`src/rtl/rv32_mul_div_unit_if.sv`:
```
`default_nettype none
// +----------------------------------------------------------------------------+
// | Module      : rv32_mul_div_unit_if                                         |
// | Description : Execute-stage <-> RV32M mul/div engine request/response      |
// |               bundle. The pipeline side is the master; the engine is the   |
// |               slave.                                                       |
// | Revision    : 1.0 - initial release                                        |
// +----------------------------------------------------------------------------+
interface rv32_mul_div_unit_if #(
  parameter int XLEN = 32
);
  logic            start_i;
  logic            abort_i;
  logic [2:0]      funct3_i;
  logic [XLEN-1:0] rs1_val_i;
  logic [XLEN-1:0] rs2_val_i;
  logic [4:0]      rd_i;
  logic            running_o;
  logic            done_o;
  logic [4:0]      rd_o;
  logic [XLEN-1:0] result_o;

  modport master (
    output start_i, abort_i, funct3_i, rs1_val_i, rs2_val_i, rd_i,
    input  running_o, done_o, rd_o, result_o
  );

  modport slave (
    input  start_i, abort_i, funct3_i, rs1_val_i, rs2_val_i, rd_i,
    output running_o, done_o, rd_o, result_o
  );
endinterface
`default_nettype wire

```
`src/rtl/rv32_mul_div_unit.sv`:
```
`default_nettype none
// +----------------------------------------------------------------------------+
// | Module      : rv32_mul_div_unit                                            |
// | Description : Iterative RV32M multiply/divide engine. Shift-add multiply   |
// |               and restoring divide, one bit per clock, on magnitudes with  |
// |               a sign fix-up at the end. Divide-by-zero and signed overflow |
// |               finish in one cycle with a preloaded result.                 |
// |               Optional: define RV32_FAST_MUL_EN for single-cycle multiply. |
// | Revision    : 1.0 - initial release                                        |
// +----------------------------------------------------------------------------+
module rv32_mul_div_unit #(
  parameter int XLEN  = 32,
  parameter int CNT_W = 6
) (
  input  logic               clk_i,
  input  logic               rst_n_i,
  rv32_mul_div_unit_if.slave bus
);

  localparam logic [2:0] F3_MUL    = 3'd0;
  localparam logic [2:0] F3_MULH   = 3'd1;
  localparam logic [2:0] F3_MULHSU = 3'd2;
  localparam logic [2:0] F3_MULHU  = 3'd3;
  localparam logic [2:0] F3_DIV    = 3'd4;
  localparam logic [2:0] F3_DIVU   = 3'd5;
  localparam logic [2:0] F3_REM    = 3'd6;
  localparam logic [2:0] F3_REMU   = 3'd7;

  localparam logic [XLEN-1:0]  C_ONES     = {XLEN{1'b1}};
  localparam logic [XLEN-1:0]  C_ZERO     = {XLEN{1'b0}};
  localparam logic [XLEN-1:0]  C_MIN      = {1'b1, {(XLEN-1){1'b0}}};
  localparam logic [CNT_W-1:0] C_LAST_ITR = CNT_W'(XLEN-1);

  typedef enum logic [1:0] {
    S_IDLE = 2'd0,
    S_CALC = 2'd1,
    S_DONE = 2'd2
  } state_e;

  state_e            state_q, state_d;
  logic [2:0]        funct3_q, funct3_d;
  logic [4:0]        rd_q, rd_d;
  logic              neg_q, neg_d;
  logic [XLEN-1:0]   b_q, b_d;
  logic [2*XLEN-1:0] acc_q, acc_d;
  logic [CNT_W-1:0]  cnt_q, cnt_d;

  logic              running;
  logic              done;

  // ---------------------------------------------------------------------------
  // Start-cycle operand decode
  // ---------------------------------------------------------------------------
  logic            w_a_signed, w_b_signed, w_sa, w_sb;
  logic [XLEN-1:0] w_abs_a, w_abs_b;
  logic            w_neg_start;
  logic            w_b_zero, w_ovf;

  assign w_a_signed = (bus.funct3_i == F3_MULH) || (bus.funct3_i == F3_MULHSU) ||
                      (bus.funct3_i == F3_DIV)  || (bus.funct3_i == F3_REM);
  assign w_b_signed = (bus.funct3_i == F3_MULH) || (bus.funct3_i == F3_DIV) ||
                      (bus.funct3_i == F3_REM);
  assign w_sa       = w_a_signed & bus.rs1_val_i[XLEN-1];
  assign w_sb       = w_b_signed & bus.rs2_val_i[XLEN-1];
  assign w_abs_a    = w_sa ? (~bus.rs1_val_i + 1'b1) : bus.rs1_val_i;
  assign w_abs_b    = w_sb ? (~bus.rs2_val_i + 1'b1) : bus.rs2_val_i;
  assign w_b_zero   = (bus.rs2_val_i == C_ZERO);
  // Signed overflow (MIN / -1) only applies to the signed divide opcodes.
  assign w_ovf      = ((bus.funct3_i == F3_DIV) || (bus.funct3_i == F3_REM)) &&
                      (bus.rs1_val_i == C_MIN) && (bus.rs2_val_i == C_ONES);

  // Result sign: quotient/product take sA^sB, remainder takes the dividend sign.
  // MUL keeps only the low word, which is identical for signed and unsigned.
  always_comb begin
    w_neg_start = 1'b0;
    case (bus.funct3_i)
      F3_MULH, F3_MULHSU, F3_DIV: w_neg_start = w_sa ^ w_sb;
      F3_REM:                     w_neg_start = w_sa;
      default:                    w_neg_start = 1'b0;
    endcase
  end

`ifdef RV32_FAST_MUL_EN
  // Sign-extended operands: a 33x33 signed product that fits in 64 bits.
  logic signed [2*XLEN-1:0] w_fast_a, w_fast_b;
  logic        [2*XLEN-1:0] w_fast_prod;
  assign w_fast_a    = {{XLEN{w_a_signed & bus.rs1_val_i[XLEN-1]}}, bus.rs1_val_i};
  assign w_fast_b    = {{XLEN{w_b_signed & bus.rs2_val_i[XLEN-1]}}, bus.rs2_val_i};
  assign w_fast_prod = w_fast_a * w_fast_b;
`endif

  // ---------------------------------------------------------------------------
  // Iteration datapath
  // ---------------------------------------------------------------------------
  // Multiply: acc = {partial product high, remaining multiplier bits}.
  logic [XLEN:0]     w_mul_sum;
  logic [2*XLEN-1:0] w_mul_next;
  assign w_mul_sum  = {1'b0, acc_q[2*XLEN-1:XLEN]} + (acc_q[0] ? {1'b0, b_q} : {(XLEN+1){1'b0}});
  assign w_mul_next = {w_mul_sum, acc_q[XLEN-1:1]};

  // Divide: acc = {partial remainder, dividend bits shifting into quotient}.
  logic [XLEN:0]     w_rem_sh;
  logic              w_ge;
  logic [XLEN-1:0]   w_rem_sub;
  logic [2*XLEN-1:0] w_div_next;
  assign w_rem_sh   = {acc_q[2*XLEN-1:XLEN], acc_q[XLEN-1]};
  assign w_ge       = (w_rem_sh >= {1'b0, b_q});
  assign w_rem_sub  = w_rem_sh[XLEN-1:0] - b_q;
  assign w_div_next = {(w_ge ? w_rem_sub : w_rem_sh[XLEN-1:0]), acc_q[XLEN-2:0], w_ge};

  // ---------------------------------------------------------------------------
  // Result selection and sign fix-up
  // ---------------------------------------------------------------------------
  logic [2*XLEN-1:0] w_mul_full;
  logic [XLEN-1:0]   w_div_val, w_div_res;
  logic [XLEN-1:0]   w_result;

  // The product must be negated as a whole 64-bit value before taking the high half.
  assign w_mul_full = neg_q ? (~acc_q + 1'b1) : acc_q;
  assign w_div_val  = funct3_q[1] ? acc_q[2*XLEN-1:XLEN] : acc_q[XLEN-1:0];
  assign w_div_res  = neg_q ? (~w_div_val + 1'b1) : w_div_val;

  // Pick low word, high word or divide result by the latched opcode.
  always_comb begin
    w_result = C_ZERO;
    case (funct3_q)
      F3_MUL:                        w_result = w_mul_full[XLEN-1:0];
      F3_MULH, F3_MULHSU, F3_MULHU:  w_result = w_mul_full[2*XLEN-1:XLEN];
      F3_DIV, F3_DIVU, F3_REM, F3_REMU: w_result = w_div_res;
      default:                       w_result = C_ZERO;
    endcase
  end

  // ---------------------------------------------------------------------------
  // Control FSM
  // ---------------------------------------------------------------------------
  // Next-state, datapath next values and handshake outputs.
  always_comb begin
    state_d  = state_q;
    funct3_d = funct3_q;
    rd_d     = rd_q;
    neg_d    = neg_q;
    b_d      = b_q;
    acc_d    = acc_q;
    cnt_d    = cnt_q;
    running  = 1'b0;
    done     = 1'b0;

    case (state_q)
      S_IDLE: begin
        if (bus.start_i && !bus.abort_i) begin
          running  = 1'b1;
          funct3_d = bus.funct3_i;
          rd_d     = bus.rd_i;
          cnt_d    = '0;
          if (bus.funct3_i[2]) begin
            if (w_b_zero) begin
              // Quotient all-ones, remainder = dividend, no sign fix-up.
              state_d = S_DONE;
              neg_d   = 1'b0;
              acc_d   = bus.funct3_i[1] ? {bus.rs1_val_i, C_ZERO} : {C_ZERO, C_ONES};
            end else if (w_ovf) begin
              state_d = S_DONE;
              neg_d   = 1'b0;
              acc_d   = bus.funct3_i[1] ? {C_ZERO, C_ZERO} : {C_ZERO, C_MIN};
            end else begin
              state_d = S_CALC;
              neg_d   = w_neg_start;
              b_d     = w_abs_b;
              acc_d   = {C_ZERO, w_abs_a};
            end
          end else begin
`ifdef RV32_FAST_MUL_EN
            state_d = S_DONE;
            neg_d   = 1'b0;
            acc_d   = w_fast_prod;
`else
            state_d = S_CALC;
            neg_d   = w_neg_start;
            b_d     = w_abs_b;
            acc_d   = {C_ZERO, w_abs_a};
`endif
          end
        end
      end

      S_CALC: begin
        if (bus.abort_i) begin
          state_d = S_IDLE;
        end else begin
          running = 1'b1;
          acc_d   = funct3_q[2] ? w_div_next : w_mul_next;
          cnt_d   = cnt_q + 1'b1;
          if (cnt_q == C_LAST_ITR) begin
            state_d = S_DONE;
          end
        end
      end

      S_DONE: begin
        done    = !bus.abort_i;
        state_d = S_IDLE;
      end

      default: begin
        state_d = S_IDLE;
      end
    endcase
  end

  // State and datapath registers with asynchronous active-low reset.
  always_ff @(posedge clk_i or negedge rst_n_i) begin
    if (!rst_n_i) begin
      state_q  <= S_IDLE;
      funct3_q <= 3'd0;
      rd_q     <= 5'd0;
      neg_q    <= 1'b0;
      b_q      <= C_ZERO;
      acc_q    <= {C_ZERO, C_ZERO};
      cnt_q    <= '0;
    end else begin
      state_q  <= state_d;
      funct3_q <= funct3_d;
      rd_q     <= rd_d;
      neg_q    <= neg_d;
      b_q      <= b_d;
      acc_q    <= acc_d;
      cnt_q    <= cnt_d;
    end
  end

  assign bus.running_o = running;
  assign bus.done_o    = done;
  assign bus.rd_o      = rd_q;
  // Result is only presented alongside the done strobe.
  assign bus.result_o  = done ? w_result : C_ZERO;

endmodule
`default_nettype wire

```
`src/flat_wrapper.sv`:
```
// flat-port wrapper written by rule: the top's interface ports become plain ports
module rv32_mul_div_unit_flat 
#(
  parameter int XLEN  = 32,
  parameter int CNT_W = 6
)
  (clk_i, rst_n_i, bus_start_i, bus_abort_i, bus_funct3_i, bus_rs1_val_i, bus_rs2_val_i, bus_rd_i, bus_running_o, bus_done_o, bus_rd_o, bus_result_o);
  rv32_mul_div_unit_if #(.XLEN(XLEN)) bus_i ();
  input  logic clk_i;
  input  logic rst_n_i;
  input wire logic [$bits(bus_i.start_i)-1:0] bus_start_i;
  input wire logic [$bits(bus_i.abort_i)-1:0] bus_abort_i;
  input wire logic [$bits(bus_i.funct3_i)-1:0] bus_funct3_i;
  input wire logic [$bits(bus_i.rs1_val_i)-1:0] bus_rs1_val_i;
  input wire logic [$bits(bus_i.rs2_val_i)-1:0] bus_rs2_val_i;
  input wire logic [$bits(bus_i.rd_i)-1:0] bus_rd_i;
  output wire logic [$bits(bus_i.running_o)-1:0] bus_running_o;
  output wire logic [$bits(bus_i.done_o)-1:0] bus_done_o;
  output wire logic [$bits(bus_i.rd_o)-1:0] bus_rd_o;
  output wire logic [$bits(bus_i.result_o)-1:0] bus_result_o;
  assign bus_i.start_i = bus_start_i;
  assign bus_i.abort_i = bus_abort_i;
  assign bus_i.funct3_i = bus_funct3_i;
  assign bus_i.rs1_val_i = bus_rs1_val_i;
  assign bus_i.rs2_val_i = bus_rs2_val_i;
  assign bus_i.rd_i = bus_rd_i;
  assign bus_running_o = bus_i.running_o;
  assign bus_done_o = bus_i.done_o;
  assign bus_rd_o = bus_i.rd_o;
  assign bus_result_o = bus_i.result_o;
  rv32_mul_div_unit #(.XLEN(XLEN), .CNT_W(CNT_W)) u_core (.clk_i(clk_i), .rst_n_i(rst_n_i), .bus(bus_i));
endmodule
```
`config.mk`:
```
export PLATFORM = asap7
export DESIGN_NAME = rv32_mul_div_unit_flat
export DESIGN_NICKNAME = d
export VERILOG_FILES = /design/src/rtl/rv32_mul_div_unit_if.sv /design/src/rtl/rv32_mul_div_unit.sv /design/src/flat_wrapper.sv
export SDC_FILE = /design/constraint.sdc
export NUM_CORES = 1
export LEC_CHECK = 0
export ABC_CLOCK_PERIOD_IN_PS = 2080
export BUFFER_PORTS_ARGS = -buffer_cell BUFx2_ASAP7_75t_R
export CORE_MARGIN = 2
export CORE_UTILIZATION = 55
export CORNER = WC
export DETAILED_ROUTE_END_ITERATION = 12
export PLACE_DENSITY = 0.72
export RECOVER_POWER = 100
export SLEW_MARGIN = 5
export SYNTH_ARGS = -nofsm -noshare
export SYNTH_HDL_FRONTEND = slang
export SYNTH_SLANG_ARGS = --single-unit
```
`constraint.sdc`:
```
# times in ps, capacitances in fF
create_clock -name clk_i -period 2080 [get_ports clk_i]
set_input_delay 208 -clock clk_i [delete_from_list [all_inputs] [get_ports clk_i]]
set_output_delay 208 -clock clk_i [all_outputs]
set_load 2 [all_outputs]
```
==> metrics.txt <==
Worst Path Buf+Inv=1; leading area contributor after synthesis=DFFASRHQNx1; maximum buffer depth of the clock tree=2; Vias=22300; Worst-path clk slew=19 ps; mean cell area of the mapped netlist=0.119 um2; routability congestion estimate=0.643; NumNets Final=2360; fin crit share=0.615; worst path required time=1872 ps; ant diodes=0; sequential share of the synthesized area=0.163; largest net degree at the start of global routing=80; Post-CTS Setup Inserts=0; endpoint of the worst hold-timing path=u_core.cnt_q[3]; first-pass GRT wire length=10900 um; Hold Startpoint=u_core.cnt_q[3]; # DRC=0; row count=80; Max stage delay on crit path=161 ps; vias in the first global route=19100; Hold Crit Class=register to register; Wirelength per Cell=3.01 um; most frequent cells in the layout=AO21x1 (293), XNOR2x2 (239), AND2x2 (196); Levels on crit path=12; die height=25.8 um; crit path DAT=1072 ps; maximum vdd drop=898 uV; FF-to-FF Start=u_core.acc_q[0]; fin. max-slew vios=208; Vias/cell=9.08; Final HPWL DP=5700 um; maxcap violations=0; IO Port Bufs=114; Mapped Area=262 um2; # IOs=115; total core area=470 um2; clk_skew=9.36 ps; final WL=7400 um; H-tree depth=4; Reg-to-Reg End=u_core.acc_q[60]; Final Hold Viols=0; post-CTS resize count=0; Post-Syn Instances=2209; RSZ-0062 raised after global routing=no; Slew @ Worst Pin=471 ps; R2R Setup Slk=1117 ps; Area Overhead vs Synth=4.72%; Clk Latency, worst-skew pair=115 ps; gr ovfl total=0; commonest non-fill, non-tap cell in the layout=AO21x1; outcome=finished, violations left; Area contributors post-synth=DFFASRHQNx1 (16%), XNOR2x2 (15%), AO21x1 (9.8%); minimum clock period=1280 ps; fraction of layout cells with a size suffix above 1=0.438; ys flop type=DFFASRHQNx1; total track usage=0.127; Critical Path Start Type=register; LEAKAGE=2.99 uW; area of the die=667 um2; # setup viols final=0; Crit Path Max Fanout=13; number of cells on the worst hold path=1; CP Class=register to primary output; drt first pass iters=4; Initial Util=0.558; number of distinct library cells after synthesis=45; sum of negative setup slack=0 ps; P per Cell Area=2290 nW/um2; Clock Root Buffer=BUFx8; Synth warnings=1; Yosys top cell area share=0.163; Routed Antenna Nets=0; die width=25.8 um; total CTS buffers=17; CTS tree=built; Fillers=2539; CP Capture Type=primary output; final core occ=0.584; crit path cell chain=AND4x1 > AND5x1 > AND3x1 > AND5x1 > AND3x1 > AND5x1 > AND4x1 > AO21x1 > XNOR2x2 > OA222x2 > NOR2x1 > BUFx2; FMAX=781 MHz; Slew HR=-0.472; family with the most delay on the worst path=simple AND/OR/NAND/NOR gates; failing checks=slew limit; CP dominant cell by count=AND5x1; Seq cells post-synth=113; hold bufs inserted after CTS=0; Iteration-0 DRC Markers=694; R2R depth=12; Critical-path top delay cell=DFFASRHQNx1; post-synthesis async set-or-reset flop share=1.00; clk sinks=113
[synth_stat cells, drive strengths merged, types with 4 or more instances]
library cell and number:
OA31 9, NOR2 77, XOR2 44, OA222 22, INV 92, OR4 32
OA22 13, AND4 43, AOI221 4, NAND2 93, AOI21 31, OAI22 27
OA211 40, DFFASRHQN 113, AO31 5, AO32 22, OAI21 38, AO211 6
OR2 61, OA21 148, MAJ 35, AO222 4, OR3 91, AND5 23
BUF 204, AND3 120, XNOR2 239, AOI211 5, AO21 293, OR5 14
AO22 10, AND2 196, AOI22 5, AO221 32, NOR3 8
[cell type report]
cell class,instances,area (um2),area share
multi-input combinational,1799,200,0.728
sequential,113,42.8,0.156
timing repair buffer,146,10.8,0.0392
clock buffer,27,6.97,0.0254
tie,113,4.94,0.0180
tap,160,4.67,0.0170
inverter,92,4.07,0.0148
clock inverter,5,0.437,0.00159
[sequential cells by signal, indices dropped and copies added (netlist names)]
signal	count
u_core.acc_q	64
u_core.b_q	32
u_core.bus.rd_o	5
u_core.cnt_q	6
u_core.funct3_q	3
u_core.neg_q	1
u_core.state_q	2
[metal layers]
metal	global-route usage	vias to the layer above	routed length, um
M1	-	7932	-
M2	0.290	12300	2500
M3	0.268	1825	3710
M4	0.0231	202	938
M5	0.0327	8	242
M6	0	2	6
M7	0.000833	-	5
[through the flow]
stage | hold WS [ps] | instance area (um2) | std cells | total power, uW | worst slack (ps)
finish | 89.1 | 275 | 2455 | 628 | 800
global route | 90.5 | 275 | 2455 | 647 | 768
CTS | 87.2 | 275 | 2455 | 623 | 801
detailed placement | 85.6 | 267 | 2423 | 540 | 833
global placement | 84.7 | 267 | 2423 | 536 | 842
floorplan | 80.9 | 267 | 2321 | 492 | 1044
[worst max path at each step]
stage | startpoint | endpoint | slack (ps)
final | u_core.acc_q[0] | bus_result_o[26] | 800
after floorplan | u_core.acc_q[0] | u_core.acc_q[47] | 1044
after detailed placement | bus_rs2_val_i[2] | u_core.b_q[27] | 833
after global placement | bus_rs2_val_i[2] | u_core.b_q[26] | 842
after CTS | u_core.acc_q[0] | bus_result_o[26] | 801
after global routing | u_core.acc_q[0] | bus_result_o[26] | 768
[kinds of logic (layout without fill, tap and decap cells)]
kind of cell	Yosys count	in the layout	synth area share
AOI/OAI and AO/OA	718	718	0.305
xor gates and xnor gates	283	283	0.173
adders and majority gates	37	37	0.0191
buffers and inverters	296	270	0.0739
DFF	113	113	0.163
other	1	113	0.000167
and+or+nand+nor	761	761	0.266
[power breakdown]
| part | internal, uW | total [uW] | switching (uW) | leakage (uW) |
|---|---|---|---|---|
| combinational | 245 | 435 | 188 | 2.56 |
| sequential | 65.2 | 112 | 46.2 | 0.268 |
| clock | 55.9 | 81.8 | 25.8 | 0.156 |
No activity file was read; power rests on OpenSTA's default activity.
